`src/rtl/imem_loader_pkg.sv`:
```
// Shared types and constants for the instruction-memory boot loader.
package imem_loader_pkg;

  typedef enum logic [2:0] {
    ST_RX_LEN  = 3'd0,
    ST_RX_WORD = 3'd1,
    ST_WRITE   = 3'd2,
    ST_RX_CSUM = 3'd3,
    ST_DONE    = 3'd4,
    ST_ERR     = 3'd5
  } state_e;

  localparam int HDR_LEN        = 2;
  localparam int BYTES_PER_WORD = 4;
  localparam int DEFAULT_DEPTH  = 1024;

endpackage

```
`src/rtl/imem_loader_word_asm.sv`:
```
// Little-endian 4-byte word assembler: each byte enters at the top and the word
// shifts down, so after four bytes the first byte sits in bits [7:0].
module loader_word_asm
  import imem_loader_pkg::*;
(
  input  logic        clk,
  input  logic        rst_n,
  input  logic        i_clr,
  input  logic        i_shift,
  input  logic [7:0]  i_byte,
  output logic [31:0] o_word,
  output logic        o_full
);

  localparam logic [1:0] LAST_BYTE = 2'(BYTES_PER_WORD - 1);

  logic [31:0] r_word;
  logic [1:0]  r_cnt;

  always_ff @(posedge clk or negedge rst_n) begin
    if (!rst_n) begin
      r_word <= 32'd0;
      r_cnt  <= 2'd0;
    end else if (i_clr) begin
      r_word <= 32'd0;
      r_cnt  <= 2'd0;
    end else if (i_shift) begin
      r_word <= {i_byte, r_word[31:8]};
      r_cnt  <= r_cnt + 2'd1;
    end
  end

  // High while the byte being shifted in completes the word.
  assign o_full = i_shift && (r_cnt == LAST_BYTE);
  assign o_word = r_word;

endmodule

```
`src/rtl/imem_loader.sv`:
```
// Boot-time instruction memory loader: length header + little-endian words over
// a byte stream, holding the core in reset until done. Optional trailing XOR
// checksum byte is enabled with the LOADER_CSUM_EN macro.
// Handshake: a byte moves on a rising clk edge when in_valid && in_ready;
// in_ready depends only on the current state, never on in_valid.
module imem_loader
  import imem_loader_pkg::*;
#(
  parameter int DEPTH = DEFAULT_DEPTH,
  parameter int AW    = 32
) (
  input  logic          clk,
  input  logic          rst_n,
  input  logic          in_valid,
  input  logic [7:0]    in_data,
  output logic          in_ready,
  input  logic          start,
  output logic          we,
  output logic [AW-1:0] wa,
  output logic [31:0]   wd,
  output logic          cpu_hold,
  output logic          done,
  output logic          err,
  output logic [2:0]    o_dbg_state
);

  localparam logic [15:0] DEPTH16  = 16'(DEPTH);
  localparam logic        HDR_LAST = 1'(HDR_LEN - 1);

  state_e        r_state;
  logic          r_hdr_cnt;
  logic [15:0]   r_len;
  logic [15:0]   r_idx;
  logic          r_we;
  logic [AW-1:0] r_wa;
  logic          r_hold;
  logic          r_done;
  logic          r_err;
`ifdef LOADER_CSUM_EN
  logic [7:0]    r_csum;
`endif

  logic          w_accept;
  logic          w_restart;
  logic          w_shift;
  logic          w_full;
  logic [15:0]   w_len;
  logic [31:0]   w_word;

  assign in_ready  = (r_state == ST_RX_LEN) || (r_state == ST_RX_WORD) ||
                     (r_state == ST_RX_CSUM);
  assign w_accept  = in_valid && in_ready;
  assign w_restart = start && ((r_state == ST_DONE) || (r_state == ST_ERR));
  assign w_shift   = w_accept && (r_state == ST_RX_WORD);
  assign w_len     = {in_data, r_len[7:0]};

  loader_word_asm u_word_asm (
    .clk     (clk),
    .rst_n   (rst_n),
    .i_clr   (w_restart),
    .i_shift (w_shift),
    .i_byte  (in_data),
    .o_word  (w_word),
    .o_full  (w_full)
  );

  always_ff @(posedge clk or negedge rst_n) begin
    if (!rst_n) begin
      r_state   <= ST_RX_LEN;
      r_hdr_cnt <= 1'b0;
      r_len     <= 16'd0;
      r_idx     <= 16'd0;
      r_we      <= 1'b0;
      r_wa      <= '0;
      r_hold    <= 1'b1;
      r_done    <= 1'b0;
      r_err     <= 1'b0;
`ifdef LOADER_CSUM_EN
      r_csum    <= 8'd0;
`endif
    end else begin
      r_we <= 1'b0;
`ifdef LOADER_CSUM_EN
      if (w_accept && (r_state != ST_RX_CSUM)) r_csum <= r_csum ^ in_data;
`endif
      case (r_state)
        ST_RX_LEN: begin
          if (w_accept) begin
            if (r_hdr_cnt != HDR_LAST) begin
              r_len[7:0] <= in_data;
              r_hdr_cnt  <= r_hdr_cnt + 1'b1;
            end else begin
              r_hdr_cnt <= 1'b0;
              r_len     <= w_len;
              if (w_len == 16'd0) begin
`ifdef LOADER_CSUM_EN
                r_state <= ST_RX_CSUM;
`else
                r_state <= ST_DONE;
                r_done  <= 1'b1;
                r_hold  <= 1'b0;
`endif
              end else if (w_len > DEPTH16) begin
                r_state <= ST_ERR;
                r_err   <= 1'b1;
              end else begin
                r_state <= ST_RX_WORD;
              end
            end
          end
        end
        ST_RX_WORD: begin
          // The word register is complete at this edge, so we/wa line up with wd.
          if (w_full) begin
            r_state <= ST_WRITE;
            r_we    <= 1'b1;
            r_wa    <= AW'({r_idx, 2'b00});
          end
        end
        ST_WRITE: begin
          r_idx <= r_idx + 16'd1;
          if (r_idx == r_len - 16'd1) begin
`ifdef LOADER_CSUM_EN
            r_state <= ST_RX_CSUM;
`else
            r_state <= ST_DONE;
            r_done  <= 1'b1;
            r_hold  <= 1'b0;
`endif
          end else begin
            r_state <= ST_RX_WORD;
          end
        end
        ST_RX_CSUM: begin
`ifdef LOADER_CSUM_EN
          if (w_accept) begin
            if (in_data == r_csum) begin
              r_state <= ST_DONE;
              r_done  <= 1'b1;
              r_hold  <= 1'b0;
            end else begin
              r_state <= ST_ERR;
              r_err   <= 1'b1;
            end
          end
`else
          r_state <= ST_ERR;
          r_err   <= 1'b1;
`endif
        end
        ST_DONE, ST_ERR: begin
          if (w_restart) begin
            r_state   <= ST_RX_LEN;
            r_hdr_cnt <= 1'b0;
            r_idx     <= 16'd0;
            r_hold    <= 1'b1;
            r_done    <= 1'b0;
            r_err     <= 1'b0;
`ifdef LOADER_CSUM_EN
            r_csum    <= 8'd0;
`endif
          end
        end
        default: begin
          r_state <= ST_RX_LEN;
        end
      endcase
    end
  end

  assign we          = r_we;
  assign wa          = r_wa;
  assign wd          = w_word;
  assign cpu_hold    = r_hold;
  assign done        = r_done;
  assign err         = r_err;
  assign o_dbg_state = r_state;

endmodule
```
`config.mk`:
```
export PLATFORM = ihp-sg13g2
export DESIGN_NAME = imem_loader
export DESIGN_NICKNAME = d
export VERILOG_FILES = /design/src/rtl/imem_loader_pkg.sv /design/src/rtl/imem_loader_word_asm.sv /design/src/rtl/imem_loader.sv
export SDC_FILE = /design/constraint.sdc
export NUM_CORES = 1
export LEC_CHECK = 0
export ABC_CLOCK_PERIOD_IN_PS = 1800
export BUFFER_PORTS_ARGS = -buffer_cell sg13g2_buf_2
export CORE_UTILIZATION = 43
export CTS_CLUSTER_SIZE = 6
export DETAILED_ROUTE_END_ITERATION = 16
export PLACE_DENSITY = 0.67
export RECOVER_POWER = 100
export SLEW_MARGIN = 20
export SYNTH_ARGS = -nofsm -noshare
export SYNTH_HDL_FRONTEND = slang
export SYNTH_SLANG_ARGS = --single-unit
```
`constraint.sdc`:
```
create_clock -name clk -period 1.8 [get_ports clk]
set_clock_uncertainty 0.2 [all_clocks]
set_input_delay 0.36 -clock clk [delete_from_list [all_inputs] [get_ports clk]]
set_output_delay 0.36 -clock clk [all_outputs]
set_load 0.05 [all_outputs]
```
==> results of run 1 <==
==> per-stage QoR <==
stage	power (W)	hold slack [ns]	util [%]
6_report	0.007007	0.02963	50.82
3_5_place_dp	0.005928	0.07717	48.82
5_1_grt	0.007353	0.005994	50.82
3_3_place_gp	0.005858	0.07066	48.82
2_1_floorplan	0.005245	0.09414	-
4_1_cts	0.007134	0.005304	51.08
==> registers in the layout (all words and copies together) (netlist names) <==
| signal | cells |
|---|---|
| r_hdr_cnt | 1 |
| we | 1 |
| u_word_asm.r_cnt | 2 |
| cpu_hold | 1 |
| wa | 16 |
| err | 1 |
| u_word_asm.o_word | 32 |
| o_dbg_state | 3 |
| r_len | 16 |
| r_idx | 16 |
| done | 1 |
==> synth_stat cells, drive strengths merged (2+ instances only) <==
| cell type | n | share of area [%] |
|---|---|---|
| dfrbpq | 90 | 53 |
| nand2 | 90 | 7.9 |
| buf | 51 | 4.6 |
| a21oi | 47 | 5.2 |
| nor2 | 31 | 2.7 |
| mux2 | 29 | 6.4 |
| o21ai | 27 | 3.0 |
| nand3 | 17 | 1.9 |
| nor2b | 15 | 1.6 |
| inv | 13 | 0.86 |
| nor4 | 12 | 1.8 |
| nor3 | 11 | 1.3 |
| xnor2 | 11 | 1.9 |
| xor2 | 11 | 1.9 |
| and2 | 6 | 0.66 |
| nand4 | 6 | 0.79 |
| or2 | 6 | 0.68 |
| nand2b | 4 | 0.44 |
| a21o | 3 | 0.46 |
| a221oi | 3 | 0.53 |
| and4 | 3 | 0.53 |
| nand3b | 3 | 0.46 |
| a22oi | 2 | 0.26 |
| or3 | 2 | 0.31 |
| or4 | 2 | 0.35 |
==> power groups by stage <==
stage / logic (W) / registers, W / clock network, W
after floorplan: 0.00104 / 0.00421 / 0
after global placement: 0.00207 / 0.00379 / 0
after detailed placement: 0.00211 / 0.00381 / 0
after CTS: 0.00212 / 0.00378 / 0.00123
after global routing: 0.00222 / 0.00384 / 0.00130
final: 0.00204 / 0.00378 / 0.00119
==> timing repair <==
action	in CTS	in global routing
setup endpoints to repair	0	4
hold buffers	0	3
endpoints found under the hold margin	0	3
resized for setup	0	8
setup buffers	0	2
==> critical path, stage by stage (launching register included) <==
cell and delay [ns]:
dfrbpq_1 0.28, nand3_1 0.14, nor4_1 0.29, and2_1 0.18, and4_1 0.20, nand3_1 0.12
xor2_1 0.12, nor2_1 0.06
==> cell families after synthesis <==
| group | after synthesis | synth area share, % |
|---|---|---|
| simple gates | 208 | 21.50 |
| flops | 90 | 53.36 |
| mux | 29 | 6.390 |
| buf+inv | 64 | 5.424 |
| other cells | 1 | 0.08784 |
| xor+xnor | 22 | 3.865 |
| compound gates | 82 | 9.376 |
==> path summary, 6_finish.rpt <==
path,start,to
max in group asynchronous,rst_n,r_len[11]
setup reg to reg,r_idx[5],r_idx[15]
setup / recovery,r_idx[5],r_idx[15]
hold / removal,in_data[0],u_word_asm.o_word[24]
min in group asynchronous,rst_n,wa[17]
hold reg to reg,wa[7],wa[7]
==> final cells by class <==
type,instances,area (µm²)
Multi-Input combinational cell,341,3435
Sequential cell,90,4413
Inverter,13,70.76
Fill cell,1114,9252
Clock inverter,6,32.66
Timing Repair Buffer,140,1101
Tie cell,16,116.1
Clock buffer,17,391.9
==> per-layer routing <==
metal / vias to the layer above / part of all wire [%]
Metal1: 1967 / -
Metal2: 1749 / 55
Metal3: 83 / 41
Metal4: 2 / 3.0
Metal5: - / 0.16
==> impl_metrics.tcl, run 1 <==
set metrics [dict create \
    switching_share_pct 30.67 \
    design_area_um2 9560 \
    fp.dieW_um 173.6 \
    drc_errors 0 \
    via_count 3801 \
    clkTransAtPathRegs_ns 0.04 \
    hold_path_depth 3 \
    period_share_pct 96.24 \
    p_leak_nw 615.6 \
    worst-setup-path-type "flip-flop to flip-flop" \
    finalMaxSlewViolations 0 \
    placementRows 36 \
    dieArea_um2 30140 \
    final_common_cell "buf_1" \
    cts_tree "done" \
    setup_viol 0 \
    ant_nets 0 \
    tns_ns 0 \
    grtUsagemetal4_pct 0.04480 \
    vias_per_cell 6.101 \
    critPathLaunchType "flip-flop" \
    grt_pass1_wl_mm 25.91 \
    grt_usage_pct 7.454 \
    cp.required_ns 1.81 \
    drive_gt1_share_pct 7.544 \
    place_area_um2 9184 \
    max-vdd-ir-drop_mv 5.485 \
    port_buffers 67 \
    clk_latency_ns 0.34 \
    taps 0 \
    violations "fanout limit" \
    p_clk_share_pct 16.9 \
    fin_ws_ns 0.06771 \
    arrival_ns 1.74 \
    nNetsFinal 631 \
    grt_max_degree 17 \
    grt.overflow.total 0 \
    tightestPinTransition_ns 0.3337 \
    hold_violations 0 \
    max_cap_violations 0 \
    dp_slack_ns 0.06574 \
    root_buffer "buf_4" \
    wl_per_cell_um 26.32 \
    cts.sinks 90 \
    yosys_register_bits 90 \
    syn2layout_area_growth_pct 15.70 \
    wl_metal3_mm 6.802 \
    use_metal3_pct 10.74 \
    dr.pass1.iters 4 \
    combinationalPowerShare_pct 29.1 \
    period_needed_ns 1.732 \
    metal2Wirelength_mm 9.069 \
    core_area_um2 18810 \
    mostFrequentLayoutCells "buf_1, nand2_1, dfrbpq_1" \
    syn-mean-instance-area_um2 16.66 \
    diodes 0 \
    ys.flop_type "dfrbpq_1" \
    hpwl_mm 12.79 \
    yosysSeqAreaShare_pct 53.36 \
    yosys_warnings 1 \
    layout.cells.non_filler 623 \
    drt_iter0_drc 203 \
    fanout_violations 1 \
    rrSetupSlack_ns 0.07 \
    start_util_pct 43.92 \
    netlist_instances 496 \
    min_path_type "input port to flip-flop" \
    grt-busiest-layer "Metal2" \
    cp_max_fo 7 \
    drt_wl_total_mm 16.40 \
    reg2reg_depth 7 \
    grt_use_metal2_pct 20.16 \
    placed_cells_incl_taps 595 \
    synth.distinct_cells 31 \
    status "complete, but fails checks" \
    power_density_nw_per_um2 732.9 \
    dieHeight_um 173.6 \
    intPower_w 0.004857 \
    place_congestion 0.5206 \
    p_seq_share_pct 54.0 \
    grt_pass1_vias 3855 \
    io_pins 84 \
    wl_metal4_um 499 \
    cts_htree_levels 4 \
    cts_made_buffers 17 \
    rsz0062_at_grt "true" \
    endpoint_kind "flip-flop" \
    net-switching-power_w 0.002149 \
    clock_path_buffers 2 \
    slew_headroom_pct 86.69 \
    clock.fmax_mhz 577.3 \
    synth.cell_area_um2 8263 \
    antenna_found_initial 0 \
]
Power figures use the tool's default switching activity.
==> run 2, diff against run 1 <==
--- a/config.mk
+++ b/config.mk
@@ -7,10 +7,10 @@
 export LEC_CHECK = 0
 export ABC_CLOCK_PERIOD_IN_PS = 1800
 export BUFFER_PORTS_ARGS = -buffer_cell sg13g2_buf_2
-export CORE_UTILIZATION = 43
+export CORE_UTILIZATION = 51
 export CTS_CLUSTER_SIZE = 6
 export DETAILED_ROUTE_END_ITERATION = 16
-export PLACE_DENSITY = 0.67
+export PLACE_DENSITY = 0.78
 export RECOVER_POWER = 100
 export SLEW_MARGIN = 20
 export SYNTH_ARGS = -nofsm -noshare
==> impl_metrics.tcl, run 2 (synthesis results as in run 1) <==
set metrics [dict create \
    fp.dieW_um 162.3 \
    status "complete, but fails checks" \
    cts_made_buffers 17 \
    fillers 850 \
    max_cap_violations 0 \
    syn2layout_area_growth_pct 14.56 \
    via_count 3916 \
    placementRows 33 \
    cp_max_fo 5 \
    dieArea_um2 26340 \
    slew_headroom_pct 87.40 \
    cts_tree "done" \
    drt_wl_total_mm 16.29 \
    port_buffers 67 \
    grt_max_degree 17 \
    root_buffer "buf_4" \
    start_util_pct 52.27 \
    vias_per_cell 6.296 \
    finalMaxSlewViolations 0 \
    period_share_pct 99.40 \
    grt_pass1_wl_mm 25.13 \
    place_congestion 0.5095 \
    diodes 0 \
    dp_slack_ns 0.01577 \
    worst-setup-path-type "flip-flop to flip-flop" \
    endpoint_kind "flip-flop" \
    final_common_cell "buf_1" \
    cp.required_ns 1.82 \
    grt_usage_pct 8.255 \
    antenna_found_initial 0 \
    layout.cells.non_filler 622 \
    clk_latency_ns 0.34 \
    p_leak_nw 437.4 \
    violations "fanout limit" \
    fanout_violations 1 \
    fin_ws_ns 0.01086 \
    grt_pass1_vias 3796 \
    min_path_type "input port to flip-flop" \
    ant_nets 0 \
    setup_viol 0 \
    io_pins 84 \
    cts_htree_levels 4 \
    wl_per_cell_um 26.18 \
    taps 0 \
    clock.fmax_mhz 558.9 \
    drc_errors 0 \
    clkTransAtPathRegs_ns 0.04 \
    dieHeight_um 162.3 \
    cts.sinks 90 \
    drive_gt1_share_pct 6.109 \
    grt.overflow.total 0 \
    power_density_nw_per_um2 740.6 \
    max-vdd-ir-drop_mv 9.409 \
    tightestPinTransition_ns 0.3159 \
    hold_violations 0 \
    mostFrequentLayoutCells "buf_1, nand2_1, dfrbpq_1" \
    clock_path_buffers 2 \
    arrival_ns 1.81 \
    critPathLaunchType "flip-flop" \
    nNetsFinal 630 \
    drt_iter0_drc 246 \
    period_needed_ns 1.789 \
    dr.pass1.iters 4 \
    hpwl_mm 12.48 \
    largest_reg_flops 32 \
    core_area_um2 15810 \
    tns_ns 0 \
    placed_cells_incl_taps 589 \
]
==> run 2: cell count changes in the layout (fill, tap and decap cells not counted), sizes merged <==
cell	before	now
buf	154	156
dlygate4sd3	3	0
==> run 2: path summary, 6_finish.rpt <==
path	from	to	slack [ns]	cells past startpoint
setup / recovery	r_len[1]	done	0.01	10
hold / removal	in_data[6]	u_word_asm.o_word[30]	0.01	3
setup reg to reg	r_len[1]	done	0.01	10
hold reg to reg	wa[2]	wa[2]	0.08	2
max in group asynchronous	rst_n	u_word_asm.o_word[9]	0.78	3
min in group asynchronous	rst_n	r_len[10]	0.08	1
==> run 2: layout make-up <==
type                       instances  area, µm²  area share, %
clock buffer                      17      391.9          4.140
timing repair buffer             139       1034          10.93
multi-input combinational        341       3409          36.02
clock inverter                     6      32.66         0.3450
tie                               16      116.1          1.227
inverter                          13      70.76         0.7476
sequential                        90       4411          46.60
==> run 2: repair_timing <==
action / in CTS / in global routing
setup buffers: 1 / 9
hold buffers: 0 / 0
setup endpoints to repair: 1 / 6
pin swaps: 1 / 4
resized for setup: 0 / 3
gates cloned: 0 / 0
==> run 2: critical path, cell delays in order, from the launching register on <==
cell,delay [ns]
dfrbpq_1,0.18
buf_1,0.12
nor4_2,0.27
buf_1,0.16
a221oi_1,0.10
nor4_1,0.22
a221oi_1,0.09
nand4_1,0.08
buf_2,0.10
or2_1,0.09
a21oi_1,0.06
==> run 2: power breakdown <==
group | internal (W) | switching, W
Combinational | 0.000692 | 0.00135
Clock | 0.000681 | 0.000514
Sequential | 0.00347 | 0.000306
Total | 0.00484 | 0.00217
==> run 2: routing by layer <==
layer,global-route usage [%],routed length [µm],up-vias
Metal1,-,-,1962
Metal2,22.60,8891,1765
Metal3,11.55,6417,187
Metal4,0.1898,944,2
Metal5,0,34,-
==> run 2: per-stage QoR <==
step	hold WS [ns]	utilization [%]	instance area (µm²)	total power (W)
2_1_floorplan	0.09414	-	8372	0.005245
3_3_place_gp	0.07298	57.36	9067	0.005778
3_5_place_dp	0.07487	57.36	9067	0.005883
4_1_cts	0.005532	60.09	9498	0.007076
5_1_grt	0.002344	59.88	9466	0.007331
6_report	0.01441	59.88	9466	0.007010
==> run 3, diff against run 2 <==
--- a/config.mk
+++ b/config.mk
@@ -15,4 +15,5 @@
 export SLEW_MARGIN = 20
 export SYNTH_ARGS = -nofsm -noshare
 export SYNTH_HDL_FRONTEND = slang
+export SYNTH_HIERARCHICAL = 1
 export SYNTH_SLANG_ARGS = --single-unit
==> impl_metrics.tcl, run 3 <==
set metrics [dict create \
    status "complete, but fails checks" \
    violations "fanout limit" \
    syn-mean-instance-area_um2 17.73 \
    diodes 0 \
    grt_pass1_vias 3817 \
    r2r_start "r_len[1]" \
    drt_wl_total_mm 15.97 \
    intPower_w 0.005340 \
    switching_share_pct 32.10 \
    fillers 857 \
    combinationalPowerShare_pct 31.7 \
    mostFrequentLayoutCells "buf_1, dfrbpq_1, nand2_1" \
    synth.distinct_cells 34 \
    synthMostInstantiatedCell "dfrbpq_1" \
    clock_path_buffers 2 \
    ys.flop_type "dfrbpq_1" \
    root_buffer "buf_4" \
    cts_tree "done" \
    nNetsFinal 615 \
    port_buffers 67 \
    dieHeight_um 163.8 \
    rrSetupSlack_ns 0.05 \
    finalMaxSlewViolations 0 \
    synth.cell_area_um2 8455 \
    vias_per_cell 6.109 \
    seq_area_um2 4413 \
    start_util_pct 52.89 \
    multiInputGateArea_um2 3433 \
    drc_errors 0 \
    place_area_um2 9141 \
    fanout_violations 1 \
    via_count 3763 \
    power_w 0.007865 \
    grt_usage_pct 8.214 \
    antenna_found_initial 0 \
    largest_reg_flops 32 \
    min_path_type "input port to flip-flop" \
    core_area_um2 15990 \
    cts_htree_levels 4 \
    placementRows 33 \
    hpwl_mm 12.50 \
    place_congestion 0.5336 \
    endpoint_kind "flip-flop" \
    arrival_ns 1.74 \
    grt.overflow.total 0 \
    net-switching-power_w 0.002524 \
    tns_ns 0 \
    dr.pass1.iters 4 \
    drt_iter0_drc 200 \
    grt_pass1_wl_mm 25.09 \
    synth_top_area_cell "dfrbpq_1" \
    p_clk_share_pct 15.9 \
    max-vdd-ir-drop_mv 9.564 \
    design_area_um2 9547 \
    period_share_pct 97.13 \
    syn2layout_area_growth_pct 12.92 \
    rsz0062_at_grt "true" \
    ant_nets 0 \
    power_density_nw_per_um2 823.8 \
    drive_gt1_share_pct 6.494 \
    yosys_register_bits 90 \
    slew_headroom_pct 86.22 \
    period_needed_ns 1.748 \
    fp.dieW_um 163.8 \
    yosys-top-cells-count "dfrbpq_1, nand2_1, a21oi_1" \
    p_leak_nw 445.9 \
    yosys.area.top_type_share_pct 52.15 \
    netlist_instances 477 \
    io_pins 84 \
    hold_start "in_data[4]" \
    hold_violations 0 \
    p_seq_share_pct 52.4 \
    wl_per_cell_um 25.92 \
    yosysSeqAreaShare_pct 52.15 \
    max_cap_violations 0 \
    utilization_pct 59.72 \
    yosys_warnings 4 \
    synthTopCellsByArea "dfrbpq_1, mux2_1, a21oi_1" \
    cp.required_ns 1.79 \
    setup_viol 0 \
    taps 0 \
    clkTransAtPathRegs_ns 0.04 \
    tightestPinTransition_ns 0.3456 \
    cp_max_fo 6 \
    clk_latency_ns 0.34 \
    setup.worst_path.start "r_len[1]" \
    worst-setup-path-type "flip-flop to flip-flop" \
    clock.fmax_mhz 572.0 \
    cts.sinks 90 \
    critPathLaunchType "flip-flop" \
    dieArea_um2 26820 \
    final_common_cell "buf_1" \
    cts_made_buffers 17 \
    grt_max_degree 17 \
]
run 3: cell count changes in the layout (fill, tap and decap cells not counted), moves of 3 or more:
cell | previous run | this run
nand2b_1 | 4 | 42
nand2_1 | 90 | 54
mux2_1 | 28 | 35
nor2b_1 | 15 | 8
nand3_1 | 17 | 11
nor3_1 | 10 | 5
and3_1 | 0 | 4
o21ai_1 | 27 | 31
a21o_1 | 3 | 0
inv_1 | 19 | 22
or2_1 | 5 | 2
xnor2_1 | 11 | 8
run 3: worst paths after layout:
check,endpoint,cells after the start
min in group asynchronous,r_len[11],1
worst max-delay path,cpu_hold,6
worst max register to register,cpu_hold,6
max in group asynchronous,r_idx[7],4
worst min-delay path,r_len[4],3
worst min register to register,err,2
run 3: kinds of logic (layout without fill, tap and decap cells):
logic type             Yosys count  count (layout)  share of synthesized area, %
multiplexers                    36              36                         7.747
AO/OA/AOI/OAI                   86              86                         9.527
flip-flops                      90              90                         52.15
AND/OR/NAND/NOR                188             188                         19.64
other                            1              16                       0.08584
XOR/XNOR                        21              21                         3.605
buffers and inverters           55             179                         7.253
run 3: critical path: stages, from the launching register on:
cell	delay, ns
dfrbpq_1	0.23
or4_2	0.31
or4_1	0.24
or3_1	0.19
a221oi_1	0.17
nand3_1	0.13
o21ai_1	0.13
run 3: layer usage:
layer	global-route usage (%)	vias to the layer above	part of all wire (%)	routed length [µm]
Metal1	-	1938	-	-
Metal2	21.49	1732	55	8715
Metal3	12.37	91	42	6733
Metal4	0	2	3.2	512
Metal5	0	-	0.044	7
run 3: area by class of cell:
| class | count | share of cell area, % |
|---|---|---|
| clock buffer | 26 | 4.789 |
| sequential | 90 | 46.22 |
| multi-input combinational | 331 | 35.96 |
| timing repair buffer | 131 | 10.57 |
| clock inverter | 6 | 0.3421 |
| inverter | 16 | 0.9122 |
| tie | 16 | 1.216 |
run 3: metrics by stage:
| step | std cells | setup slack [ns] | hold slack, ns |
|---|---|---|---|
| final | 616 | 0.05162 | 0.02248 |
| after global routing | 616 | -0.02843 | 0.008926 |
| after CTS | 613 | 0.01376 | 0.01456 |
| after detailed placement | 580 | -0.03956 | 0.07911 |
| after global placement | 578 | 0.03190 | 0.07454 |
| after floorplan | 492 | 0.005917 | 0.1032 |
run 3: power groups by stage:
stage / Combinational (W) / Sequential [W] / Clock, W
after floorplan: 0.00131 / 0.00480 / 0
after global placement: 0.00254 / 0.00414 / 0
after detailed placement: 0.00261 / 0.00416 / 0
after CTS: 0.00262 / 0.00413 / 0.00127
after global routing: 0.00270 / 0.00420 / 0.00134
final: 0.00250 / 0.00412 / 0.00125
run 3: what timing repair did:
action                                 4_1_cts  5_1_grt
gates resized for setup                      0        2
setup buffers                                0        3
endpoints found under the hold margin        1        0
hold buffers                                 1        0
setup endpoints to repair                    0        3
